$ cat src/rtl/sweep_tracker.sv
// -----------------------------------------------------------------------------
// sweep_tracker
//
// Tracks a servo sweep and remembers where the brightest light sample was
// seen, then guides a return move back to that position.
//
// A sweep starts on a rising edge of HS or VS, which clears the position,
// the best sample and the DONE flag. During the sweep each STEP advances POS.
// Each valid LIGHT sample brighter than the best so far is captured together
// with the position it was taken at. After SWEEP_STEPS steps DONE sets and
// the sweep-incomplete flag drops. With MC high each STEP walks POS back
// down until it reaches MAX_POS.
//
// Build option:
//   SWEEP_TRACKER_HYST_EN - when defined, a new sample must beat the best
//                           value by more than HYST to be captured. The
//                           first valid sample of a sweep always captures.
//
// Parameters:
//   SWEEP_STEPS  step ticks in one full sweep (1..255)
//   HYST         capture hysteresis margin (used only with the macro above)
//
// Ports:
//   CLK        in   system clock, rising edge
//   RST_N      in   asynchronous active-low reset
//   HS, VS     in   horizontal / vertical sweep enables (HS wins if both set)
//   MC         in   return-to-max enable
//   CNT_RST    in   synchronous clear, active-high, overrides everything
//   STEP       in   single-cycle servo step tick
//   LIGHT      in   12-bit light sample, qualified by LIGHT_VLD
//   CNT_L      out  horizontal sweep incomplete (HS & ~DONE)
//   CNT_D      out  vertical sweep incomplete (VS & ~HS & ~DONE)
//   CNT_RU     out  return move incomplete (MC & POS != MAX_POS)
//   POS        out  current step position
//   MAX_POS    out  position of the best sample
//   MAX_VAL    out  best sample value
// -----------------------------------------------------------------------------
module sweep_tracker #(
  parameter int unsigned SWEEP_STEPS = 180,
  parameter int unsigned HYST        = 8
) (
  input  logic        CLK,
  input  logic        RST_N,
  input  logic        HS,
  input  logic        VS,
  input  logic        MC,
  input  logic        CNT_RST,
  input  logic        STEP,
  input  logic [11:0] LIGHT,
  input  logic        LIGHT_VLD,
  output logic        CNT_L,
  output logic        CNT_D,
  output logic        CNT_RU,
  output logic [7:0]  POS,
  output logic [7:0]  MAX_POS,
  output logic [11:0] MAX_VAL
);

  // Elaboration-time range guard on the configuration.
  if (SWEEP_STEPS < 1 || SWEEP_STEPS > 255 || HYST > 4095) begin : g_param_check
    $error("sweep_tracker: SWEEP_STEPS must be 1..255 and HYST at most 4095");
  end

  localparam logic [7:0] LAST_POS = 8'(SWEEP_STEPS - 1);

  logic        hs_q, hs_d;
  logic        vs_q, vs_d;
  logic        done_q, done_d;
  logic [7:0]  pos_q, pos_d;
  logic [7:0]  max_pos_q, max_pos_d;
  logic [11:0] max_val_q, max_val_d;

  logic vs_eff;     // VS with HS priority applied
  logic sweep_act;
  logic start;
  logic light_gt;

  assign vs_eff    = VS & ~HS;
  assign sweep_act = HS | vs_eff;
  // Edges are taken against the registered enables so a sweep start is seen
  // exactly once; HS dropping while VS stays high counts as a VS start.
  assign start     = (HS & ~hs_q) | (vs_eff & ~vs_q);

`ifdef SWEEP_TRACKER_HYST_EN
  logic        seen_q, seen_d;   // a sample has been captured this sweep
  logic [12:0] thresh;

  // 13-bit sum so MAX_VAL + HYST never wraps.
  assign thresh   = {1'b0, max_val_q} + 13'(HYST);
  assign light_gt = ~seen_q | ({1'b0, LIGHT} > thresh);
`else
  assign light_gt = LIGHT > max_val_q;
`endif

  always_comb begin
    hs_d      = HS;
    vs_d      = vs_eff;
    done_d    = done_q;
    pos_d     = pos_q;
    max_pos_d = max_pos_q;
    max_val_d = max_val_q;
`ifdef SWEEP_TRACKER_HYST_EN
    seen_d    = seen_q;
`endif
    if (CNT_RST) begin
      hs_d      = 1'b0;
      vs_d      = 1'b0;
      done_d    = 1'b0;
      pos_d     = '0;
      max_pos_d = '0;
      max_val_d = '0;
`ifdef SWEEP_TRACKER_HYST_EN
      seen_d    = 1'b0;
`endif
    end else if (start) begin
      // STEP and LIGHT_VLD in the start cycle are deliberately dropped.
      done_d    = 1'b0;
      pos_d     = '0;
      max_pos_d = '0;
      max_val_d = '0;
`ifdef SWEEP_TRACKER_HYST_EN
      seen_d    = 1'b0;
`endif
    end else if (sweep_act) begin
      if (!done_q) begin
        // Capture uses the pre-increment position; strict compare keeps
        // the earlier position on ties.
        if (LIGHT_VLD && light_gt) begin
          max_val_d = LIGHT;
          max_pos_d = pos_q;
`ifdef SWEEP_TRACKER_HYST_EN
          seen_d    = 1'b1;
`endif
        end
        if (STEP) begin
          pos_d = pos_q + 8'd1;
          if (pos_q == LAST_POS) begin
            done_d = 1'b1;
          end
        end
      end
    end else if (MC && STEP && (pos_q != max_pos_q)) begin
      pos_d = pos_q - 8'd1;
    end
  end

  always_ff @(posedge CLK or negedge RST_N) begin
    if (!RST_N) begin
      hs_q      <= 1'b0;
      vs_q      <= 1'b0;
      done_q    <= 1'b0;
      pos_q     <= '0;
      max_pos_q <= '0;
      max_val_q <= '0;
`ifdef SWEEP_TRACKER_HYST_EN
      seen_q    <= 1'b0;
`endif
    end else begin
      hs_q      <= hs_d;
      vs_q      <= vs_d;
      done_q    <= done_d;
      pos_q     <= pos_d;
      max_pos_q <= max_pos_d;
      max_val_q <= max_val_d;
`ifdef SWEEP_TRACKER_HYST_EN
      seen_q    <= seen_d;
`endif
    end
  end

  assign CNT_L   = HS & ~done_q;
  assign CNT_D   = vs_eff & ~done_q;
  assign CNT_RU  = MC & (pos_q != max_pos_q);
  assign POS     = pos_q;
  assign MAX_POS = max_pos_q;
  assign MAX_VAL = max_val_q;

endmodule

$ cat config.mk
export PLATFORM = asap7
export DESIGN_NAME = sweep_tracker
export DESIGN_NICKNAME = d
export VERILOG_FILES = /design/src/rtl/sweep_tracker.sv
export SDC_FILE = /design/constraint.sdc
export NUM_CORES = 1
export LEC_CHECK = 0
export ABC_AREA = 1
export BUFFER_PORTS_ARGS = -buffer_cell BUFx2_ASAP7_75t_R
export CAP_MARGIN = 20
export CELL_PAD_IN_SITES_DETAIL_PLACEMENT = 0
export CELL_PAD_IN_SITES_GLOBAL_PLACEMENT = 1
export CORE_MARGIN = 1.5
export CORE_UTILIZATION = 30
export CORNER = WC
export DETAILED_ROUTE_END_ITERATION = 8
export GPL_TIMING_DRIVEN = 1
export PLACE_DENSITY_LB_ADDON = 0.1
export SKIP_LAST_GASP = 1
export SYNTH_ARGS = -nofsm -noshare
export SYNTH_HDL_FRONTEND = slang
export SYNTH_SLANG_ARGS = --single-unit
$ cat constraint.sdc
# times in ps, capacitances in fF
create_clock -name CLK -period 870 [get_ports CLK]
set_clock_uncertainty 20 [all_clocks]
set_input_delay 87 -clock CLK [delete_from_list [all_inputs] [get_ports CLK]]
set_output_delay 87 -clock CLK [all_outputs]
set_load 2 [all_outputs]
Yosys cells after proc, flatten, opt, wreduce, memory -nomap -nowiden
Cells that the tools add are included.
{ "word_totals": {"regBits": 31, "inputBits": 20, "out_inout_bits": 31} }
{ "op_classes": {"add_sub_neg": 2, "order_cmp": 1, "n_eq_ne": 5, "mux": 24, "bitwise": 12, "n_reduce_logical": 8} }
{ "op_table": {"columns": ["cell", "n"], "rows": [
  ["$mux W8", 11],
  ["$mux W12", 5],
  ["$gt A12 B12 Y1", 1],
  ["$add A8 B1 Y8 const B", 1],
  ["$eq A8 B8 Y1 const B", 1],
  ["$mux W1", 8],
  ["$ne A4 B3 Y1 const B", 2],
  ["$ne A8 B8 Y1", 1],
  ["$sub A8 B1 Y8 const B", 1],
  ["$and A1 B1 Y1", 6],
  ["$reduce_and A3 Y1", 2],
  ["$reduce_bool A3 Y1", 2],
  ["$not A1 Y1", 4],
  ["$reduce_bool A4 Y1", 1],
  ["$logic_and A1 B1 Y1", 3],
  ["$ne A3 B2 Y1 const B", 1],
  ["$or A1 B1 Y1", 2]
]} }

Logic depth before layout (Yosys ltp)
Gate-level depths: netlist (run 1).
{ "depth": {"depth_word": 7, "depth_mapped": 10, "mapped_depth_nobuf": 9} }

Worst setup path before layout (run 1)
OpenSTA, ideal clock, no wires.
{ "synth_path": {"path_kind": "register to register", "start": "reg max_val_q[10], in the netlist MAX_VAL[10]", "end": "reg max_pos_q[0], in the netlist MAX_POS[0]", "arrival_ps": 400.6, "required_ps": 813.6, "slack_ps": 412.9, "path_stages_with_launch": 10, "n_path_buf": 0, "synth_period_minus_slack_ps": 457.1, "path_cell_list": "DFFASRHQNx1 XOR2x2 NAND2x1 NOR2x2 NAND2x1 OAI21x1 INVx1 AOI21x1 NAND2x1 NAND2x1"} }
{ "synth_between": {"elab_chain_len": 4} }
{ "synth_lines": {"columns": ["element", "line", "source"], "rows": [
  ["start, declared", "71", "logic [11:0] max_val_q, max_val_d;"],
  ["start signal, assigned", "164", "max_val_q <= max_val_d;"],
  ["$gt A12 B12 Y1", "92", "assign light_gt = LIGHT > max_val_q;"],
  ["$logic_and A1 B1 Y1", "128", "if (LIGHT_VLD && light_gt) begin"],
  ["$reduce_bool A3 Y1 (no line)", null, null],
  ["$reduce_and A3 Y1 (no line)", null, null],
  ["end signal, assigned", "163", "max_pos_q <= max_pos_d;"],
  ["end, declared", "70", "logic [7:0] max_pos_q, max_pos_d;"]
]} }
Every way passes these cells.
A chain may end at the register's enable or synchronous reset.

Final worst setup path (run 1)
{ "layout_path": {"start": "reg max_val_q[10], in the netlist MAX_VAL[10]", "end": "reg max_val_q[9], in the netlist MAX_VAL[9]"} }
{ "layout_between": {"elab_chain_len": 4} }
{ "layout_lines": {"columns": ["element", "line"], "rows": [
  ["$gt A12 B12 Y1", "92"],
  ["$logic_and A1 B1 Y1", "128"],
  ["$reduce_bool A3 Y1 (no line)", null],
  ["$reduce_and A3 Y1 (no line)", null]
]} }
Every way passes these cells.

==> results of run 1 <==
[flip-flops by register name, summed over array words and instances, names as in the netlist]
signal / cells
hs_q: 1
MAX_POS: 8
vs_q: 1
POS: 8
MAX_VAL: 12
done_q: 1
[cell usage after synthesis]
cell / n / area share, %
XOR2x1: 2 / 0.90
XNOR2x2: 10 / 4.1
NAND3x1: 2 / 0.82
XOR2x2: 24 / 9.9
OR3x1: 3 / 0.67
OA21x2: 4 / 1.0
INVx1: 42 / 4.7
INVx2: 3 / 0.45
AND3x1: 5 / 1.1
BUFx3: 5 / 1.1
OR2x2: 2 / 0.45
OAI21x1: 36 / 11
BUFx2: 4 / 0.75
OR4x1: 1 / 0.26
NAND2x1: 58 / 13
AOI21x1: 19 / 5.7
DFFASRHQNx1: 31 / 30
NOR2x2: 1 / 0.37
AO21x1: 12 / 2.7
TIEHIx1: 1 / 0.11
OR5x1: 1 / 0.30
NOR2x1: 28 / 6.3
AOI211x1: 1 / 0.45
MAJx2: 3 / 1.0
AND2x2: 13 / 2.9
[worst paths after layout]
kind	start	end	slack, ps
worst min-delay path	CNT_RST	hs_q	8
max in group asynchronous	RST_N	MAX_POS[2]	754
worst max-delay path	MAX_VAL[10]	MAX_VAL[9]	306
worst min register to register	done_q	done_q	88
min in group asynchronous	RST_N	MAX_VAL[2]	28
worst max register to register	MAX_VAL[10]	MAX_VAL[9]	306
[power breakdown]
group	leakage [nW]	internal [mW]	switching (mW)
clock network	9.19	0.00898	0.0104
registers	58.2	0.0212	0.00185
logic	405	0.0120	0.0167
[kinds of logic (layout without fill, tap and decap cells)]
logic type / count (synthesis) / in the layout / share of synthesized area [%]
AOI/OAI and AO/OA: 72 / 72 / 20.64
xor gates and xnor gates: 36 / 36 / 14.88
adders and majority gates: 3 / 3 / 1.009
buffers and inverters: 54 / 105 / 7.028
DFF: 31 / 31 / 30.13
other: 1 / 31 / 0.1121
and+or+nand+nor: 114 / 114 / 26.21
[cells in the final DEF, fill, tap and decap left out, drive strengths merged]
| cell | instances |
|---|---|
| BUF | 60 |
| NAND2 | 58 |
| INV | 45 |
| OAI21 | 36 |
| DFFASRHQN | 31 |
| TIEHI | 31 |
| NOR2 | 29 |
| XOR2 | 26 |
| AOI21 | 19 |
| AND2 | 13 |
| AO21 | 12 |
| XNOR2 | 10 |
| AND3 | 5 |
| OA21 | 4 |
| MAJ | 3 |
| OR3 | 3 |
| NAND3 | 2 |
| OR2 | 2 |
| OR4 | 1 |
| OR5 | 1 |
| AOI211 | 1 |
[routing by layer]
layer / routed length (microns) / global-route usage (%)
M7: 0 / 0
M6: 0 / 0
M5: 40 / 1.879
M4: 35 / 1.490
M3: 393 / 9.910
M2: 345 / 10.78
[through the flow]
step / area [sq um] / utilization (%) / cells / worst slack (ps) / power [mW]
2_1_floorplan: 40.31 / - / 341 / 412.9 / 0.04674
3_3_place_gp: 45.94 / 36.60 / 468 / 298.2 / 0.05321
3_5_place_dp: 45.94 / 36.60 / 468 / 296.7 / 0.05313
4_1_cts: 46.52 / 37.06 / 474 / 297.9 / 0.07265
5_1_grt: 46.52 / 37.06 / 474 / 270.9 / 0.07536
6_report: 46.52 / 37.06 / 474 / 305.9 / 0.07154
[worst max-delay path: stages, from the launching register on]
cell and delay, ps:
DFFASRHQNx1 117, XOR2x2 63, NAND2x1 23, NOR2x2 23, NAND2x1 18, OAI21x1 25
BUFx2 77, INVx1 32, AOI21x1 79, NAND2x1 34, NAND2x1 22
[area by class of cell]
| cell class | instances | area [sq um] | share of cell area, % |
|---|---|---|---|
| Clock buffer | 6 | 0.5832 | 1.254 |
| Inverter | 45 | 2.012 | 4.325 |
| Multi-Input combinational cell | 225 | 24.47 | 52.59 |
| Sequential cell | 31 | 11.75 | 25.26 |
| Tap cell | 82 | 2.391 | 5.139 |
| Tie cell | 31 | 1.356 | 2.914 |
| Timing Repair Buffer | 54 | 3.966 | 8.524 |
==> out/metrics.cfg, run 1 <==
[clock_network]
htreeDepth=2
cts-hold-fix-buffers=0
cts_resized=0
cts_tree=built
numCtsBuffers=5
clockBufferDepth=2
clock-sinks=31
clk_latency_ps=78
cts_setup_buffers=0
ctsRootBufferMaster=BUFx4
clk_pin_slew_ps=29

[timing]
fin_crit_sh_pct=64.84
slew_headroom_pct=31.56
min_period_ps=564.1
grt_setup_unrepaired=no
finalMaxSlewViolations=0
holdWs_ps=7.695
setup_viol=0
worst_pin_slew_ps=219.0
hold_viol_final=0
setup_tns_ps=0
fmax_ghz=1.773

[status]
status=completed

[routing]
vias=2674
wl_per_cell_microns=1.717
drt-vias-per-instance=5.641
drc=0
wl_microns=814
drt_first_pass_iters=2
drt_iter0_drc=35
antenna_left=0

[setup_path]
cp_max_fo=12
crit_type=flip-flop to flip-flop
crit_path_end_kind=flip-flop
crit_arrival_ps=593
start_kind=flip-flop
reg2reg_depth=10
critPathRequiredTime_ps=899

[power]
power_density_nw_per_um2=1538
ir_drop_uv=515.8
p_leak_nw=472.3

[floorplan]
die-area_sq_um=207.4
num_io_pins=51
start_util_pct=31.07
dieWidth_microns=14.40
core_sq_um=125.5
core.rowCount=41
die_y_microns=14.40

[synthesis]
syn_area_sq_um=39.00
yosysWarnings=1
syn_avg_cell_area_sq_um=0.1254
netlist_instances=311
ys_types=25
synth_seq_cells=31
yosysSeqAreaShare_pct=30.13

[hold_path]
whs_path_depth=2
hp-class=input pin to flip-flop

[finish]
diodes=0
area_delta_synth_final_pct=19.29
drive_above_1_share_pct=30.61
finalNetCount=413
fillers=682

[placed_design]
io_buffers=50
dp_hpwl_microns=667.1
routabilityCongestion=0.5031

[job]
cap_violations=0

[global_routing]
grt_pass1_wl_mm=1.322
globalRouteOverflowTotal=0
grt_pass1_vias=2584
grt.total_usage_pct=4.936
grt_max_degree=32

Note: power is estimated with default switching activity, not from simulation.
==> run 2: changes to the inputs <==
clock period = 490 ps   (was 870 ps; I/O delays follow)
==> out/metrics.cfg, run 2 (synthesized netlist as in run 1, its figures left out) <==
[setup_path]
crit_slowest_cell=DFFASRHQNx1
reg2reg_depth=9  ; -1
cpPeakStageDelay_ps=127  ; +10 ps
crit_path_end_kind=flip-flop
start_kind=flip-flop
crit_type=flip-flop to flip-flop
critPathRequiredTime_ps=517  ; -382 ps
rrSetupSlack_ps=26  ; -280 ps
cp_max_fo=10  ; -2
crit_top_cell=NAND2x1
cp_cell_sequence=XOR2x1 -> NAND2x1 -> NOR2x1 -> NAND2x1 -> OAI21x1 -> AOI21x1 -> BUFx6f -> NAND2x1 -> AOI21x1
crit_arrival_ps=491  ; -102 ps

[global_routing]
busiest_layer=M2
globalRouteOverflowTotal=0  ; unchanged
grt_pass1_vias=2708  ; +4.8%
grt.total_usage_pct=5.140  ; +0.20 points
grt.m3_usage_pct=10.71  ; +0.80 points
grt_pass1_wl_mm=1.372  ; +3.8%
use_m2_pct=11.05  ; +0.27 points
gr-usage-m4_pct=1.490  ; unchanged
grt_max_degree=32  ; unchanged

[floorplan]
core.rowCount=41  ; unchanged
die-area_sq_um=207.4  ; unchanged
num_io_pins=51  ; unchanged
start_util_pct=31.07  ; unchanged
core_sq_um=125.5  ; unchanged
dieWidth_microns=14.40  ; unchanged
die_y_microns=14.40  ; unchanged

[finish]
diodes=0  ; unchanged
finalNetCount=438  ; +6.1%
largest_reg_flops=12  ; unchanged
drive_above_1_share_pct=34.77  ; +4.2 points
final_common_cell=BUFx2
fillers=694  ; +1.8%
area_delta_synth_final_pct=24.67
final_cell_mix=BUFx2 (75), NAND2x1 (58), INVx1 (42)
final_cells=499  ; +5.3%
design_area_sq_um=48.62  ; +4.5%
fin_util_pct=38.73  ; +1.7 points

[routing]
drc=0  ; unchanged
wl_per_cell_microns=1.685  ; -1.9%
antenna_left=0  ; unchanged
drt_iter0_drc=37  ; +5.7%
drt-vias-per-instance=5.529  ; -2.0%
vias=2759  ; +3.2%
drt_first_pass_iters=2  ; unchanged
wl_microns=841  ; +3.3%

[power]
ir_drop_uv=943.5  ; +83%
clockPowerShare_pct=26.5  ; -0.6 points
switching_power_uw=52.65  ; +82%
power_density_nw_per_um2=2696  ; +75%
pwr-share-seq_pct=30.7  ; -1.6 points
switching_share_pct=40.16  ; -0.25 points
p_leak_nw=511.4  ; +8.3%
power_frac_comb_pct=42.9  ; +2.3 points
p_int_uw=77.95  ; +85%
p_total_uw=131.1  ; +83%

[clock_network]
clockBufferDepth=2  ; unchanged
cts_tree=built
htreeDepth=2  ; unchanged
clk_latency_ps=77  ; about the same
numCtsBuffers=5  ; unchanged
ctsRootBufferMaster=BUFx4
clock-sinks=31  ; unchanged
clk_pin_slew_ps=29  ; about the same

[timing]
grt_setup_unrepaired=no
fin_ws_ps=26.00  ; -279.9 ps
fin_crit_sh_pct=94.69  ; +30 points
finalMaxSlewViolations=0  ; unchanged
fmax_ghz=2.155  ; +22%
holdWs_ps=11.55  ; +3.852 ps
worst_pin_slew_ps=223.6  ; +4.572 ps
setup_viol=0  ; unchanged
setup_tns_ps=0  ; unchanged
min_period_ps=464.0  ; -100.1 ps
slew_headroom_pct=30.13  ; -1.4 points
hold_viol_final=0  ; unchanged

[placed_design]
io_buffers=50  ; unchanged
routabilityCongestion=0.5082  ; +1.0%
place_area_sq_um=46.98  ; +2.3%
placed_cells=480  ; +2.6%
dp_hpwl_microns=689.2  ; +3.3%
dp_slack_ps=17.35  ; -279.4 ps

[hold_path]
hp-class=input pin to flip-flop
whs_path_depth=4  ; +2

[job]
cap_violations=0  ; unchanged

[status]
status=completed

==> run 2: changes by cell type in the layout (fill, tap and decap cells not counted) <==
cell    before  now
BUFx2       53   75
BUFx3        2    1
BUFx6f       0    4
==> run 2: timing repair <==
action,in CTS,in global routing
setup endpoints to repair,0,12
hold endpoints to repair,23,0
gates resized for setup,0,5
hold buffers,13,0
setup buffers,0,0
==> run 2: per-layer routing <==
layer	share of wire (%)	routed length, microns	vias up
M7	0	0	-
M6	0	0	0
M5	4.3	36	0
M4	4.6	39	34
M3	51	427	86
M2	40	337	1494
M1	-	-	1145
==> run 2: area by class of cell <==
cell class / instances / area, sq um / area share [%]
clock buffer: 6 / 0.5832 / 1.199
tie: 31 / 1.356 / 2.789
timing repair buffer: 79 / 6.065 / 12.47
inverter: 45 / 2.012 / 4.138
tap: 82 / 2.391 / 4.918
sequential: 31 / 11.75 / 24.17
multi-input combinational: 225 / 24.47 / 50.31
==> run 2: worst max-delay path: cells and delay by family, from the launching register on <==
kind / cells / cell delay [ps]
AOI/OAI and AO/OA: 3 / 87
xor gates and xnor gates: 1 / 53
buffers and inverters: 1 / 44
DFF: 1 / 127
and+or+nand+nor: 4 / 100
==> run 2: power by group through the flow <==
stage | sequential [mW] | clock [mW] | combinational [mW]
3_5_place_dp | 0.0412 | 0 | 0.0554
2_1_floorplan | 0.0411 | 0 | 0.0416
5_1_grt | 0.0404 | 0.0375 | 0.0599
4_1_cts | 0.0403 | 0.0358 | 0.0569
3_3_place_gp | 0.0412 | 0 | 0.0553
6_report | 0.0402 | 0.0347 | 0.0562
==> run 2: path summary, 6_finish.rpt <==
path,from,to
hold reg to reg,done_q,done_q
max in group asynchronous,RST_N,MAX_POS[0]
min in group asynchronous,RST_N,MAX_POS[4]
hold / removal,LIGHT[10],MAX_VAL[10]
setup reg to reg,MAX_VAL[7],MAX_POS[4]
setup / recovery,MAX_VAL[7],MAX_POS[4]
==> run 3: changes to the inputs <==
CELL_PAD_IN_SITES_DETAIL_PLACEMENT = unset   (was 0)
CELL_PAD_IN_SITES_GLOBAL_PLACEMENT = unset   (was 1)
PLACE_DENSITY_LB_ADDON = unset   (was 0.1)
==> out/metrics.cfg, run 3 (synthesized netlist as in run 1, its figures left out) <==
[routing]
vias=2818  ; +2.1%
wl_m4_microns=41  ; +5.1%
m2_length_microns=325  ; -3.6%
route.m3.wl_microns=416  ; -2.6%
antenna_left=0  ; unchanged
drt-vias-per-instance=5.625  ; +1.7%
wl_per_cell_microns=1.625  ; -3.6%
wl_microns=814  ; -3.2%
drc=0  ; unchanged
drt_iter0_drc=40  ; +8.1%
drt_first_pass_iters=3  ; +1

[placed_design]
place_area_sq_um=46.99  ; about the same
dp_slack_ps=25.13  ; +7.786 ps
io_buffers=50  ; unchanged
routabilityCongestion=0.5218  ; +2.7%
placed_cells=480  ; unchanged
dp_hpwl_microns=660.4  ; -4.2%

[setup_path]
critPathRequiredTime_ps=518  ; about the same
cpPeakStageDelay_ps=104  ; -23 ps
crit_slowest_cell=DFFASRHQNx1
crit_top_cell=NAND2x1
reg2reg_depth=11  ; +2
cp.depth=11  ; +2
cp_cell_sequence=BUFx2 -> XNOR2x2 -> NOR2x1 -> NAND2x1 -> NOR2x1 -> NAND2x1 -> NAND2x1 -> INVx1 -> BUFx3 -> OAI21x1 -> AOI21x1
crit_family=buffers and inverters
crit_type=flip-flop to flip-flop
cp_num_buf_inv=3  ; +2
start_kind=flip-flop
crit_path_end_kind=flip-flop
cp_max_fo=7  ; -3
rrSetupSlack_ps=24  ; -2 ps
crit_arrival_ps=494  ; +3 ps

[floorplan]
start_util_pct=31.07  ; unchanged
die-area_sq_um=207.4  ; unchanged
core_sq_um=125.5  ; unchanged
core.rowCount=41  ; unchanged
num_io_pins=51  ; unchanged
die_y_microns=14.40  ; unchanged
dieWidth_microns=14.40  ; unchanged

[finish]
diodes=0  ; unchanged
final_cell_mix=BUFx2 (74), NAND2x1 (58), INVx1 (42)
area_delta_synth_final_pct=25.31
fillers=670  ; -3.5%
drive_above_1_share_pct=35.08  ; +0.31 points
design_area_sq_um=48.87  ; +0.51%
finalNetCount=438  ; unchanged
final_common_cell=BUFx2
final_cells=501  ; +0.40%
largest_reg_flops=12  ; unchanged

[clock_network]
clock-sinks=31  ; unchanged
clockBufferDepth=2  ; unchanged
clk_pin_slew_ps=30  ; about the same
numCtsBuffers=5  ; unchanged
htreeDepth=2  ; unchanged
cts_tree=built
ctsRootBufferMaster=BUFx4
clk_latency_ps=80  ; +3 ps
cts_resized=0  ; unchanged

[power]
clockPowerShare_pct=32.8  ; +6.3 points
power_frac_comb_pct=39.1  ; -3.8 points
switching_share_pct=37.89  ; -2.3 points
pwr-share-seq_pct=28.1  ; -2.6 points
ir_drop_uv=1076  ; +14%
p_total_uw=143.0  ; +9.1%
switching_power_uw=54.19  ; +2.9%
p_leak_nw=514.1  ; +0.53%
power_density_nw_per_um2=2926  ; +8.5%
p_int_uw=88.31  ; +13%

[status]
status=completed

[timing]
min_period_ps=466.2  ; +2.178 ps
fin_crit_sh_pct=95.14  ; +0.44 points
setup_viol=0  ; unchanged
setup_tns_ps=0  ; unchanged
grt_setup_unrepaired=no
worst_pin_slew_ps=219.3  ; -4.319 ps
slew_headroom_pct=31.48  ; +1.3 points
fmax_ghz=2.145  ; -0.47%
fin_ws_ps=23.82  ; -2.178 ps
hold_viol_final=0  ; unchanged
finalMaxSlewViolations=0  ; unchanged

[hold_path]
hp-class=input pin to flip-flop
whs_path_depth=4  ; unchanged

[global_routing]
globalRouteOverflowTotal=0  ; unchanged
grt_max_degree=32  ; unchanged
grt_pass1_vias=2766  ; +2.1%
grt.total_usage_pct=4.963  ; -0.18 points
grt_pass1_wl_mm=1.336  ; -2.6%

[job]
cap_violations=0  ; unchanged

run 3: cell types whose count changed in the layout (fill, tap and decap cells not counted), sizes merged:
cell,change
BUF,+2
run 3: path summary, 6_finish.rpt:
check	from	end
setup reg to reg	MAX_VAL[11]	MAX_VAL[2]
hold / removal	LIGHT[8]	MAX_VAL[8]
min in group asynchronous	RST_N	MAX_VAL[1]
hold reg to reg	done_q	done_q
max in group asynchronous	RST_N	MAX_VAL[10]
setup / recovery	MAX_VAL[11]	MAX_VAL[2]
run 3: power by group through the flow:
stage	registers, mW	logic (mW)	clock network [mW]
after floorplan	0.0411	0.0416	0
after global placement	0.0411	0.0548	0
after detailed placement	0.0412	0.0551	0
after CTS	0.0402	0.0566	0.0481
after global routing	0.0404	0.0595	0.0499
final	0.0402	0.0559	0.0469
run 3: worst min-delay path: cells and delay by family:
family | cells | cell delay [ps]
and+or+nand+nor | 2 | 44
AOI/OAI and AO/OA | 1 | 10
buffers and inverters | 1 | 29
run 3: area by class of cell:
type                       instances  area [sq um]  share of cell area, %
multi-input combinational        225         24.47                  50.06
sequential                        31         11.75                  24.05
timing repair buffer              79         5.963                  12.20
tap                               82         2.391                  4.893
inverter                          45         2.012                  4.117
tie                               31         1.356                  2.774
clock buffer                       8        0.9331                  1.909
run 3: layer usage:
metal  GRT usage, %  part of all wire [%]  vias to the layer above
M3            10.52                    51                       99
M2            10.72                    40                     1537
M6                0                     0                        0
M1                -                     -                     1148
M7                0                     0                        -
M5            1.389                   3.7                        0
M4            1.396                   5.0                       34
run 3: per-stage QoR:
step,utilization [%],hold WS [ps]
CTS,38.93,7.054
global placement,37.43,53.62
detailed placement,37.43,53.78
finish,38.93,8.565
floorplan,-,0.7522
global route,38.93,8.867
run 3: timing repair:
item | 4_1_cts | 5_1_grt
endpoints found under the hold margin | 40 | 0
setup buffers | 0 | 0
hold buffers | 13 | 0
